File: src/rtl/winograd_accumulator_if.sv
// Handshake bundle between the Winograd core, the accumulator and its consumer.
//   flush_i     : synchronous abort of the partial sums and any held result
//   len_i       : terms per result, sampled on the first accepted beat
//   in_valid_i  : in_data_i valid
//   in_ready_o  : accumulator accepts a beat this cycle
//   in_data_i   : two signed lane sums from the Winograd core
//   out_valid_o : accumulated result available
//   out_ready_i : consumer takes the result this cycle
//   out_data_o  : two accumulated lane results
//   busy_o      : accumulator is not idle
// The suffixes are as seen from the accumulator. The accumulator uses the
// slave modport and the environment driving it uses the master modport.
interface winograd_accumulator_if #(
    parameter int unsigned IN_SIZE  = 24,
    parameter int unsigned ACC_SIZE = 32,
    parameter int unsigned CNT_SIZE = 8
);
    logic                           flush_i;
    logic [CNT_SIZE-1:0]            len_i;
    logic                           in_valid_i;
    logic                           in_ready_o;
    logic [0:1][IN_SIZE-1:0]        in_data_i;
    logic                           out_valid_o;
    logic                           out_ready_i;
    logic [0:1][ACC_SIZE-1:0]       out_data_o;
    logic                           busy_o;

    modport master (
        output flush_i, len_i, in_valid_i, in_data_i, out_ready_i,
        input  in_ready_o, out_valid_o, out_data_o, busy_o
    );

    modport slave (
        input  flush_i, len_i, in_valid_i, in_data_i, out_ready_i,
        output in_ready_o, out_valid_o, out_data_o, busy_o
    );
endinterface

File: src/rtl/winograd_accumulator.sv
// Accumulates a programmable number of two-lane Winograd output beats and
// presents the result through a valid/ready handshake.
//   clk_i  : clock, rising edge
//   rst_ni : asynchronous active-low reset
//   bus_io : slave side of winograd_accumulator_if (input stream, output
//            stream, len, flush, busy)
// Inputs are sign-extended to ACC_SIZE and summed with modular wrap; the two
// lanes are independent. A result is held until the consumer takes it, and a
// new run may start in the same cycle the held result is taken.
module winograd_accumulator #(
    parameter int unsigned IN_SIZE  = 24,
    parameter int unsigned ACC_SIZE = 32,
    parameter int unsigned CNT_SIZE = 8
) (
    input  logic                   clk_i,
    input  logic                   rst_ni,
    winograd_accumulator_if.slave  bus_io
);

    typedef enum logic [1:0] {StIdle, StAccum, StHold} state_e;

    state_e                   state_q, state_d;
    logic [0:1][ACC_SIZE-1:0] acc_q, acc_d;
    logic [CNT_SIZE-1:0]      cnt_q, cnt_d;
    logic [CNT_SIZE-1:0]      len_q, len_d;

    logic                     in_ready;
    logic                     out_valid;
    logic                     busy;
    logic                     accept;
    logic                     out_fire;
    logic [CNT_SIZE-1:0]      len_eff;
    logic [0:1][ACC_SIZE-1:0] in_ext;

    // A length of zero is treated as a single-term result.
    always_comb begin
        len_eff = (bus_io.len_i == '0) ? CNT_SIZE'(1) : bus_io.len_i;
    end

    always_comb begin
        in_ext = '0;
        for (int l = 0; l < 2; l++) begin
            in_ext[l] = ACC_SIZE'($signed(bus_io.in_data_i[l]));
        end
    end

    // Handshake outputs decoded from the current state.
    always_comb begin
        in_ready  = 1'b1;
        out_valid = 1'b0;
        case (state_q)
            StIdle, StAccum: begin
                in_ready = 1'b1;
            end
            StHold: begin
                // Back-pressure the producer until the held result is taken.
                in_ready  = bus_io.out_ready_i;
                out_valid = 1'b1;
            end
            default: begin
                in_ready  = 1'b1;
                out_valid = 1'b0;
            end
        endcase
        busy = (state_q != StIdle);
    end

    assign accept   = bus_io.in_valid_i & in_ready;
    assign out_fire = out_valid & bus_io.out_ready_i;

    // Next-state logic; flush overrides every other event.
    always_comb begin
        state_d = state_q;
        if (bus_io.flush_i) begin
            state_d = StIdle;
        end else begin
            case (state_q)
                StIdle: begin
                    if (accept) begin
                        state_d = (len_eff == CNT_SIZE'(1)) ? StHold : StAccum;
                    end
                end
                StAccum: begin
                    if (accept && ((cnt_q + CNT_SIZE'(1)) == len_q)) begin
                        state_d = StHold;
                    end
                end
                StHold: begin
                    if (out_fire) begin
                        if (accept) begin
                            state_d = (len_eff == CNT_SIZE'(1)) ? StHold : StAccum;
                        end else begin
                            state_d = StIdle;
                        end
                    end
                end
                default: state_d = StIdle;
            endcase
        end
    end

    // Datapath next-state. An accept in HOLD can only happen together with
    // out_fire, so it starts a fresh result exactly like an accept in IDLE.
    always_comb begin
        acc_d = acc_q;
        cnt_d = cnt_q;
        len_d = len_q;
        if (bus_io.flush_i) begin
            acc_d = '0;
            cnt_d = '0;
        end else if (accept) begin
            if (state_q == StAccum) begin
                for (int l = 0; l < 2; l++) begin
                    acc_d[l] = acc_q[l] + in_ext[l];
                end
                cnt_d = cnt_q + CNT_SIZE'(1);
            end else begin
                acc_d = in_ext;
                cnt_d = CNT_SIZE'(1);
                len_d = len_eff;
            end
        end
    end

    always_ff @(posedge clk_i or negedge rst_ni) begin
        if (!rst_ni) begin
            state_q <= StIdle;
            acc_q   <= '0;
            cnt_q   <= '0;
            len_q   <= '0;
        end else begin
            state_q <= state_d;
            acc_q   <= acc_d;
            cnt_q   <= cnt_d;
            len_q   <= len_d;
        end
    end

    assign bus_io.in_ready_o  = in_ready;
    assign bus_io.out_valid_o = out_valid;
    assign bus_io.out_data_o  = acc_q;
    assign bus_io.busy_o      = busy;

endmodule
File: src/flat_wrapper.sv
// flat-port wrapper written by rule: the top's interface ports become plain ports
module winograd_accumulator_flat 
#(
    parameter int unsigned IN_SIZE  = 24,
    parameter int unsigned ACC_SIZE = 32,
    parameter int unsigned CNT_SIZE = 8
)
  (clk_i, rst_ni, bus_io_flush_i, bus_io_len_i, bus_io_in_valid_i, bus_io_in_data_i, bus_io_out_ready_i, bus_io_in_ready_o, bus_io_out_valid_o, bus_io_out_data_o, bus_io_busy_o);
  winograd_accumulator_if #(.IN_SIZE(IN_SIZE), .ACC_SIZE(ACC_SIZE), .CNT_SIZE(CNT_SIZE)) bus_io_i ();
  input  logic clk_i;
  input  logic rst_ni;
  input wire logic [$bits(bus_io_i.flush_i)-1:0] bus_io_flush_i;
  input wire logic [$bits(bus_io_i.len_i)-1:0] bus_io_len_i;
  input wire logic [$bits(bus_io_i.in_valid_i)-1:0] bus_io_in_valid_i;
  input wire logic [$bits(bus_io_i.in_data_i)-1:0] bus_io_in_data_i;
  input wire logic [$bits(bus_io_i.out_ready_i)-1:0] bus_io_out_ready_i;
  output wire logic [$bits(bus_io_i.in_ready_o)-1:0] bus_io_in_ready_o;
  output wire logic [$bits(bus_io_i.out_valid_o)-1:0] bus_io_out_valid_o;
  output wire logic [$bits(bus_io_i.out_data_o)-1:0] bus_io_out_data_o;
  output wire logic [$bits(bus_io_i.busy_o)-1:0] bus_io_busy_o;
  assign bus_io_i.flush_i = bus_io_flush_i;
  assign bus_io_i.len_i = bus_io_len_i;
  assign bus_io_i.in_valid_i = bus_io_in_valid_i;
  assign bus_io_i.in_data_i = bus_io_in_data_i;
  assign bus_io_i.out_ready_i = bus_io_out_ready_i;
  assign bus_io_in_ready_o = bus_io_i.in_ready_o;
  assign bus_io_out_valid_o = bus_io_i.out_valid_o;
  assign bus_io_out_data_o = bus_io_i.out_data_o;
  assign bus_io_busy_o = bus_io_i.busy_o;
  winograd_accumulator #(.IN_SIZE(IN_SIZE), .ACC_SIZE(ACC_SIZE), .CNT_SIZE(CNT_SIZE)) u_core (.clk_i(clk_i), .rst_ni(rst_ni), .bus_io(bus_io_i));
endmodule
File: config.mk
export PLATFORM = asap7
export DESIGN_NAME = winograd_accumulator_flat
export DESIGN_NICKNAME = d
export VERILOG_FILES = /design/src/rtl/winograd_accumulator_if.sv /design/src/rtl/winograd_accumulator.sv /design/src/flat_wrapper.sv
export SDC_FILE = /design/constraint.sdc
export NUM_CORES = 1
export LEC_CHECK = 0
export BUFFER_PORTS_ARGS = -buffer_cell BUFx2_ASAP7_75t_R
export CAP_MARGIN = 25
export CORE_UTILIZATION = 30
export CORNER = TC
export CTS_BUF_LIST = BUFx8_ASAP7_75t_R
export DETAILED_ROUTE_END_ITERATION = 10
export PLACE_DENSITY = 0.54
export SYNTH_ARGS = -nofsm -noshare
export SYNTH_HDL_FRONTEND = slang
export SYNTH_SLANG_ARGS = --single-unit
File: constraint.sdc
# times in ps, capacitances in fF
create_clock -name clk_i -period 1015 [get_ports clk_i]
set_input_delay 50.75 -clock clk_i [delete_from_list [all_inputs] [get_ports clk_i]]
set_output_delay 50.75 -clock clk_i [all_outputs]
set_load 5 [all_outputs]
==> out/metrics.csv, run 1 <==
stage,metric,value,unit
placed_design,placement.io_buffers,127,
setup_path,worstSetupPathType,flip-flop to flip-flop,
synth,post_synthesis_cell_type_count,46,
floorplan,fp-row-count,80,
cells_and_area,final-instance-count-excl-fill,1507,
cts,clkLatencyLatePin,59,ps
cts,cts_inserted_buffers,9,
placed_design,detailed_place.area,154,µm²
synth,synth_largest_area_cell,DFFASRHQNx1_ASAP7_75t_R,
placed_design,dp_hpwl,2.87,mm
drt,drt_first_pass_iters,4,
sta,setup_viol_count_final,0,
synth,synthDominantCellAreaShare,22.0,%
sta,totalNegativeSetupSlack,0,ps
sta,grt_setup_unrepaired,false,
cts,maximum_clock_insertion_buffer_count,2,
cts,htree_num_levels,3,
synth,synth-seq-area-share,22.0,%
synth,yosys.cell_count.top_type,INVx1_ASAP7_75t_R,
min_path,type_of_the_tightest_min_delay_check,primary input to asynchronous set/reset pin,
cells_and_area,final.fill_count,2310,
cells_and_area,layout.area.seq,31.1,µm²
pwr,power_density,3260,mW/mm²
pwr,report.power.total,0.511,mW
pwr,power.static_leakage,119,nW
cts,cts-hold-fix-buffers,0,
synth,yosys_register_bits,82,
setup_path,startpoint,u_core.state_q[0]$_DFFE_PN0P_,
cells_and_area,antenna_cells,0,
synth,synthArstFlopShare,100,%
drt,detailroute.via_count,11900,
synth,postSynthAreaPerCell,0.119,µm²
setup_path,reg2reg_from,u_core.state_q[0]$_DFFE_PN0P_,
placed_design,pre_cts_ws,484,ps
drt,antenna_left,0,
synth,synthesis.yosys.warnings,1,
setup_path,r2r_cells,9,
grt,grt_first_pass_wirelength,5.86,mm
setup_path,crit_path_cell_trace,INVx1 > OR3x1 > NAND2x1 > AND2x2 > BUFx3 > AO21x1 > OR4x1 > AND3x1 > OA211x2,
pwr,vdd_drop_max,0.000951,V
floorplan,core-area,468,µm²
setup_path,critPathRequiredTime,1055,ps
drt,routed_wl,3.89,mm
setup_path,setup.worst_path.end_class,flip-flop,
placed_design,place_congestion,0.577,
cts,cts_tree,built,
cts,clock_pin_transition_on_the_worst_setup_and_hold_timing_paths,20,ps
setup_path,timing.critical_path.from_type,flip-flop,
cts,clock_sink_count,82,
setup_path,critPathArrivalTime,581,ps
sta,max_slew_margin,26.7,%
cells_and_area,post-route-util,33.6,%
cts,post_cts.repair.setup_buffers,0,
sta,final.setup.worst_slack,474,ps
setup_path,reg2reg_to,u_core.bus_io.out_data_o[24]$_DFFE_PN0P_,
setup_path,crit_path_end,u_core.bus_io.out_data_o[24]$_DFFE_PN0P_,
sta,finalMaxSlewViolations,0,
sta,crit_share_post_route,53.3,%
sta,timing.fmax,1850,MHz
grt,grt_start_max_net_pins,57,
floorplan,horiz_die_dim,23.7,µm
setup_path,crit_path_max_fanout,34,
drt,dr.first_iter.drc_count,375,
setup_path,critPathSlowestCell,AND2x2_ASAP7_75t_R,
cells_and_area,final_design_area_no_fill,157,µm²
synth,post_synth_instance_area,141,µm²
cells_and_area,area_delta_synth_final,11.0,%
floorplan,die-height,23.7,µm
floorplan,ioPinCount,128,
placed_design,placedCellCount,1491,
synth,dominantRegCellSynth,DFFASRHQNx1_ASAP7_75t_R,
run,maxCapViolCount,0,
drt,route.m3.wl,1.85,mm
setup_path,crit_path_max_incr_delay,93,ps
sta,hold_viol_final,0,
drt,routed-wl-m4,337,µm
status,status,completed,
drt,post_drt_wl_per_cell,2.58,µm
sta,whs,6.71,ps
synth,post_synth_main_area_contributors,"DFFASRHQNx1_ASAP7_75t_R 22%, XNOR2x2_ASAP7_75t_R 7.8%, AND2x2_ASAP7_75t_R 6.2%",
floorplan,floorplan.initialDensity,30.3,%
drt,viasPerCell,7.91,
setup_path,reg2reg_slack,474,ps
drt,post-route-drc-count,0,
synth,netlist_instances,1188,
cells_and_area,multi_input_logic_area,98.4,µm²
drt,drt-m2-wl,1.60,mm
cells_and_area,num-nets-final,1405,
grt,gr-usage-all-layers,8.19,%
cells_and_area,drive_above_1_share,40.0,%
cts,ctsResizeCount,0,
sta,worst_pin_slew,235,ps
synth,synth_common_cells,"114 x INVx1_ASAP7_75t_R, 100 x AND2x2_ASAP7_75t_R, 87 x AO21x1_ASAP7_75t_R",
sta,fin_worst_skew,4.42,ps
grt,via_count_of_the_first_global_routing_pass,10700,
grt,grt_remaining_overflow,0,
cts,clockRootBuffer,BUFx8_ASAP7_75t_R,
floorplan,die-area,562,µm²
sta,period_minus_slack,541,ps
-- layout make-up --
| type | count | share of cell area [%] |
|---|---|---|
| timing repair buffer | 132 | 6.18 |
| multi-input combinational | 894 | 62.7 |
| clock inverter | 7 | 0.864 |
| tap | 160 | 2.97 |
| sequential | 82 | 19.8 |
| clock buffer | 9 | 1.00 |
| inverter | 141 | 4.20 |
| tie | 82 | 2.28 |
-- how the worst min path moves through the flow --
stage | to | from | slack (ps)
detailed placement | u_core.bus_io.out_data_o[2]$_DFFE_PN0P_ | rst_ni | 74
global route | u_core.len_q[6]$_DFFE_PN0P_ | rst_ni | 7
global placement | u_core.bus_io.out_data_o[2]$_DFFE_PN0P_ | rst_ni | 74
finish | u_core.len_q[6]$_DFFE_PN0P_ | rst_ni | 7
floorplan | u_core.bus_io.out_data_o[0]$_DFFE_PN0P_ | rst_ni | 30
CTS | u_core.bus_io.out_data_o[2]$_DFFE_PN0P_ | rst_ni | 5
-- logic make-up after synthesis --
| logic type | count (synthesis) | share of synthesized area [%] |
|---|---|---|
| AOI/OAI and AO/OA | 328 | 27.2 |
| DFF | 82 | 22.0 |
| and+or+nand+nor | 444 | 29.0 |
| other | 1 | 0.0309 |
| xor gates and xnor gates | 95 | 10.8 |
| buffers and inverters | 211 | 8.44 |
| adders and majority gates | 27 | 2.61 |
-- registers in the layout (all words and copies together) (netlist names) --
| signal | flops |
|---|---|
| u_core.bus_io.out_data_o | 64 |
| u_core.cnt_q | 8 |
| u_core.len_q | 8 |
| u_core.state_q | 2 |
-- cells in the final DEF (no fill, tap or decap), types with 3 or more instances in the layout --
cell type,netlist,routed
AO32x1_ASAP7_75t_R,20,20
AO221x1_ASAP7_75t_R,17,17
OA22x2_ASAP7_75t_R,3,3
OA21x2_ASAP7_75t_R,55,55
AND4x1_ASAP7_75t_R,38,38
OR2x2_ASAP7_75t_R,20,20
AND5x1_ASAP7_75t_R,13,13
OR4x2_ASAP7_75t_R,3,3
XNOR2x2_ASAP7_75t_R,69,69
NOR3x1_ASAP7_75t_R,3,3
BUFx8_ASAP7_75t_R,0,9
AND2x2_ASAP7_75t_R,100,100
NOR2x1_ASAP7_75t_R,48,48
XNOR2x1_ASAP7_75t_R,4,4
INVx1_ASAP7_75t_R,114,114
NAND2x1_ASAP7_75t_R,55,55
XOR2x2_ASAP7_75t_R,22,22
AO21x1_ASAP7_75t_R,87,86
AO222x2_ASAP7_75t_R,17,17
MAJx2_ASAP7_75t_R,25,25
OA221x2_ASAP7_75t_R,3,3
AND3x1_ASAP7_75t_R,80,80
OR3x1_ASAP7_75t_R,49,49
OR4x1_ASAP7_75t_R,26,26
INVx3_ASAP7_75t_R,2,3
AOI221x1_ASAP7_75t_R,4,4
TIEHIx1_ASAP7_75t_R,1,82
OAI21x1_ASAP7_75t_R,32,32
INVx2_ASAP7_75t_R,25,25
AOI21x1_ASAP7_75t_R,25,25
NAND3x1_ASAP7_75t_R,6,6
AO22x1_ASAP7_75t_R,13,13
OA211x2_ASAP7_75t_R,36,36
DFFASRHQNx1_ASAP7_75t_R,82,82
AOI22x1_ASAP7_75t_R,3,3
BUFx2_ASAP7_75t_R,65,126
BUFx3_ASAP7_75t_R,2,6
AOI211x1_ASAP7_75t_R,4,4
AO31x2_ASAP7_75t_R,3,3
-- report_power, final --
part	total (mW)	leakage (nW)	internal, mW	switching, mW
registers	0.121	12.9	0.0925	0.0288
clock network	0.0797	3.04	0.0347	0.0450
logic	0.310	103	0.142	0.168
-- metal layers --
| metal | part of all wire [%] | GRT usage, % |
|---|---|---|
| M5 | 2.6 | 1.93 |
| M7 | 0 | 0 |
| M6 | 0 | 0 |
| M3 | 48 | 15.9 |
| M2 | 41 | 20.1 |
| M4 | 8.7 | 2.06 |
-- critical path, delay by kind of cell (launching register included) --
family / cells / cell delay (ps)
buffers and inverters: 2 / 93
AO/OA/AOI/OAI: 2 / 68
AND/OR/NAND/NOR: 5 / 265
flip-flops: 1 / 80
No activity file was read; power rests on OpenSTA's default activity.
==> inputs of run 2 (changes only) <==
ABC_AREA = 1   (was unset)
PLACE_DENSITY = 0.53   (was 0.54)
clock period = 500 ps   (was 1015 ps; I/O delays follow)
==> out/metrics.csv, run 2 <==
stage,metric,value,unit,change
sta,fin_worst_skew,4.00,ps,was 4.42 ps
synth,synth_common_cells,"269 x INVx1_ASAP7_75t_R, 156 x AOI21x1_ASAP7_75t_R, 126 x NOR2x1_ASAP7_75t_R",,"was 114 x INVx1_ASAP7_75t_R, 100 x AND2x2_ASAP7_75t_R, 87 x AO21x1_ASAP7_75t_R"
cells_and_area,largest_reg_flops,64,,unchanged
synth,synthArstFlopShare,100,%,unchanged
drt,post_drt_wl_per_cell,2.29,µm,was 2.58 µm
synth,dominantRegCellSynth,DFFASRHQNx1_ASAP7_75t_R,,unchanged
sta,grt_setup_unrepaired,false,,unchanged
cells_and_area,final.fill_count,2476,,was 2310
drt,drt_first_pass_iters,4,,unchanged
grt,use_m2,20.2,%,was 20.1%
min_path,type_of_the_tightest_min_delay_check,primary input to asynchronous set/reset pin,,unchanged
synth,yosys_register_bits,82,,unchanged
drt,dr.first_iter.drc_count,119,,was 375
cts,clockRootBuffer,BUFx8_ASAP7_75t_R,,unchanged
cts,cts_tree,built,,unchanged
synth,yosys.cell_count.top_type,INVx1_ASAP7_75t_R,,unchanged
cells_and_area,post-route-util,34.2,%,was 33.6%
synth,synthesis.yosys.warnings,1,,unchanged
sta,timing.fmax,2740,MHz,was 1850 MHz
setup_path,critPathRequiredTime,542,ps,was 1055 ps
sta,crit_share_post_route,73.1,%,was 53.3%
cells_and_area,num-nets-final,1634,,was 1405
status,status,completed,,unchanged
cells_and_area,drive_above_1_share,26.9,%,was 40.0%
run,maxCapViolCount,0,,unchanged
placed_design,placement.io_buffers,127,,unchanged
setup_path,r2r_cells,13,,was 9
setup_path,timing.critical_path.from_type,flip-flop,,unchanged
cts,clkLatencyLatePin,60,ps,was 59 ps
drt,viasPerCell,6.84,,was 7.91
drt,routed_wl,3.98,mm,was 3.89 mm
setup_path,worstSetupPathType,flip-flop to flip-flop,,unchanged
cells_and_area,commonest_cells_after_routing_fill_and_taps_aside,"269 x INVx1_ASAP7_75t_R, 156 x AOI21x1_ASAP7_75t_R, 152 x BUFx2_ASAP7_75t_R",,"was 126 x BUFx2_ASAP7_75t_R, 114 x INVx1_ASAP7_75t_R, 100 x AND2x2_ASAP7_75t_R"
sta,max_slew_margin,36.4,%,was 26.7%
sta,finalMaxSlewViolations,0,,unchanged
placed_design,detailed_place.area,164,µm²,was 154 µm²
floorplan,die-area,589,µm²,was 562 µm²
cells_and_area,area_delta_synth_final,13.2,%,was 11.0%
drt,antenna_left,0,,unchanged
sta,totalNegativeSetupSlack,0,ps,unchanged
floorplan,ioPinCount,128,,unchanged
setup_path,critPathArrivalTime,408,ps,was 581 ps
grt,via_count_of_the_first_global_routing_pass,10900,,was 10700
sta,worst_pin_slew,204,ps,was 235 ps
cts,maximum_clock_insertion_buffer_count,2,,unchanged
synth,synthDominantCellAreaShare,20.9,%,was 22.0%
cts,cts_inserted_buffers,9,,unchanged
cts,post_cts.repair.setup_buffers,0,,unchanged
cells_and_area,most_frequent_standard_cell_in_the_layout_excluding_fill_and_tap_cells,INVx1_ASAP7_75t_R,,was BUFx2_ASAP7_75t_R
drt,post-route-drc-count,0,,unchanged
floorplan,core-area,493,µm²,was 468 µm²
grt,m4_usage,2.39,%,was 2.06%
placed_design,dp_hpwl,3.10,mm,was 2.87 mm
cts,clock_pin_transition_on_the_worst_setup_and_hold_timing_paths,20,ps,about the same
placed_design,place_congestion,0.599,,was 0.577
grt,grt_most_used_layer,M2,,unchanged
floorplan,fp-row-count,82,,was 80
pwr,vdd_drop_max,0.00242,V,was 0.000951 V
cells_and_area,final_design_area_no_fill,169,µm²,was 157 µm²
cells_and_area,final-instance-count-excl-fill,1740,,was 1507
cts,clock_sink_count,82,,unchanged
pwr,power_density,10700,mW/mm²,was 3260 mW/mm²
grt,grtUsagem3,15.9,%,about the same
drt,detailroute.via_count,11900,,about the same
grt,grt_remaining_overflow,0,,unchanged
setup_path,setup.worst_path.end_class,flip-flop,,unchanged
synth,post_synth_main_area_contributors,"DFFASRHQNx1_ASAP7_75t_R 21%, AOI21x1_ASAP7_75t_R 12%, INVx1_ASAP7_75t_R 7.9%",,"was DFFASRHQNx1_ASAP7_75t_R 22%, XNOR2x2_ASAP7_75t_R 7.8%, AND2x2_ASAP7_75t_R 6.2%"
sta,period_minus_slack,365,ps,was 541 ps
synth,synth-seq-area-share,20.9,%,was 22.0%
pwr,power.static_leakage,117,nW,was 119 nW
synth,synth_largest_area_cell,DFFASRHQNx1_ASAP7_75t_R,,unchanged
sta,hold_viol_final,0,,unchanged
synth,netlist_instances,1354,,was 1188
setup_path,crit_path_max_fanout,5,,was 34
grt,grt_first_pass_wirelength,6.02,mm,was 5.86 mm
synth,postSynthAreaPerCell,0.110,µm²,was 0.119 µm²
cells_and_area,antenna_cells,0,,unchanged
synth,post_synthesis_cell_type_count,42,,was 46
sta,setup_viol_count_final,0,,unchanged
placed_design,placedCellCount,1698,,was 1491
cts,htree_num_levels,3,,unchanged
grt,gr-usage-all-layers,8.22,%,was 8.19%
floorplan,floorplan.initialDensity,30.2,%,was 30.3%
floorplan,horiz_die_dim,24.3,µm,was 23.7 µm
synth,post_synth_instance_area,149,µm²,was 141 µm²
floorplan,die-height,24.3,µm,was 23.7 µm
grt,grt_start_max_net_pins,64,,was 57
## run 2: cell count changes after synthesis, moves of 23 or more
cell / change
AND4x1_ASAP7_75t_R: -38
AND3x1_ASAP7_75t_R: -28
OR3x1_ASAP7_75t_R: -34
NAND2x1_ASAP7_75t_R: +64
MAJx2_ASAP7_75t_R: -23
AND2x2_ASAP7_75t_R: -28
NOR2x1_ASAP7_75t_R: +78
AOI21x1_ASAP7_75t_R: +131
INVx1_ASAP7_75t_R: +155
OA211x2_ASAP7_75t_R: -33
OR4x1_ASAP7_75t_R: -25
OAI21x1_ASAP7_75t_R: +62
BUFx2_ASAP7_75t_R: -38
XNOR2x2_ASAP7_75t_R: -27
## run 2: metal layers
layer	share of wire, %	routed length, µm
M5	2.3	91
M2	43	1730
M3	46	1830
M7	0	0
M4	8.2	327
M6	0	0
## run 2: kinds of logic (layout without fill, tap and decap cells)
logic type               after synthesis  in the layout  synth area share (%)
AND/OR/NAND/NOR                      427            427                  26.8
adder cells (fa/ha/maj)                4              4                 0.450
AO/OA/AOI/OAI                        436            436                  32.3
flip-flops                            82             82                  20.9
buffers and inverters                323            464                  10.7
other                                  1             82                0.0294
XOR/XNOR                              81             81                  8.85
## run 2: metrics by stage
stage	power (mW)	setup WS [ps]	hold slack, ps
final	1.81	135	5.40
after global routing	1.89	117	2.29
after CTS	1.82	134	1.99
after detailed placement	1.65	134	36.5
after global placement	1.65	138	36.8
after floorplan	1.44	138	3.84
## run 2: path summary, 6_finish.rpt
| path | start | to | slack (ps) |
|---|---|---|---|
| worst max-delay path | u_core.bus_io.out_data_o[0]$_DFFE_PN0P_ | u_core.bus_io.out_data_o[18]$_DFFE_PN0P_ | 135 |
| worst min-delay path | rst_ni | u_core.bus_io.out_data_o[16]$_DFFE_PN0P_ | 5 |
| worst max register to register | u_core.bus_io.out_data_o[0]$_DFFE_PN0P_ | u_core.bus_io.out_data_o[18]$_DFFE_PN0P_ | 135 |
| worst min register to register | u_core.bus_io.out_data_o[41]$_DFFE_PN0P_ | u_core.bus_io.out_data_o[41]$_DFFE_PN0P_ | 65 |
| max in group asynchronous | rst_ni | u_core.len_q[1]$_DFFE_PN0P_ | 449 |
| min in group clk_i | bus_io_len_i[0] | u_core.len_q[0]$_DFFE_PN0P_ | 7 |
## run 2: final cells by class
cell class / count / area (µm²) / share of cell area [%]
clock inverter: 7 / 0.860 / 0.510
clock buffer: 9 / 1.57 / 0.934
tie: 82 / 3.59 / 2.13
tap: 164 / 4.78 / 2.84
multi-input combinational: 948 / 102 / 60.4
timing repair buffer: 160 / 11.9 / 7.06
sequential: 82 / 31.1 / 18.4
inverter: 288 / 12.9 / 7.66
## run 2: power breakdown
group          total [mW]  switching (mW)  internal, mW  leakage (nW)
Clock               0.159          0.0897        0.0690          2.93
Sequential          0.353          0.0926         0.261          13.7
Combinational        1.29           0.803         0.492           100
Total                1.81           0.985         0.821           117
## run 2: critical path, cell delays in order (launching register included)
cell and delay, ps:
DFFASRHQNx1_ASAP7_75t_R 62, INVx1_ASAP7_75t_R 26, AND2x2_ASAP7_75t_R 29, FAx1_ASAP7_75t_R 16, INVx1_ASAP7_75t_R 18, AND2x2_ASAP7_75t_R 25
OAI21x1_ASAP7_75t_R 20, OAI21x1_ASAP7_75t_R 36, NAND2x1_ASAP7_75t_R 23, NAND2x1_ASAP7_75t_R 24, AOI21x1_ASAP7_75t_R 18, AOI21x1_ASAP7_75t_R 17
OAI21x1_ASAP7_75t_R 18, AOI21x1_ASAP7_75t_R 14
## run 2: timing repair
item,in CTS,in global routing
hold buffers,26,0
resized for setup,0,0
setup endpoints to repair,0,0
endpoints found under the hold margin,36,0
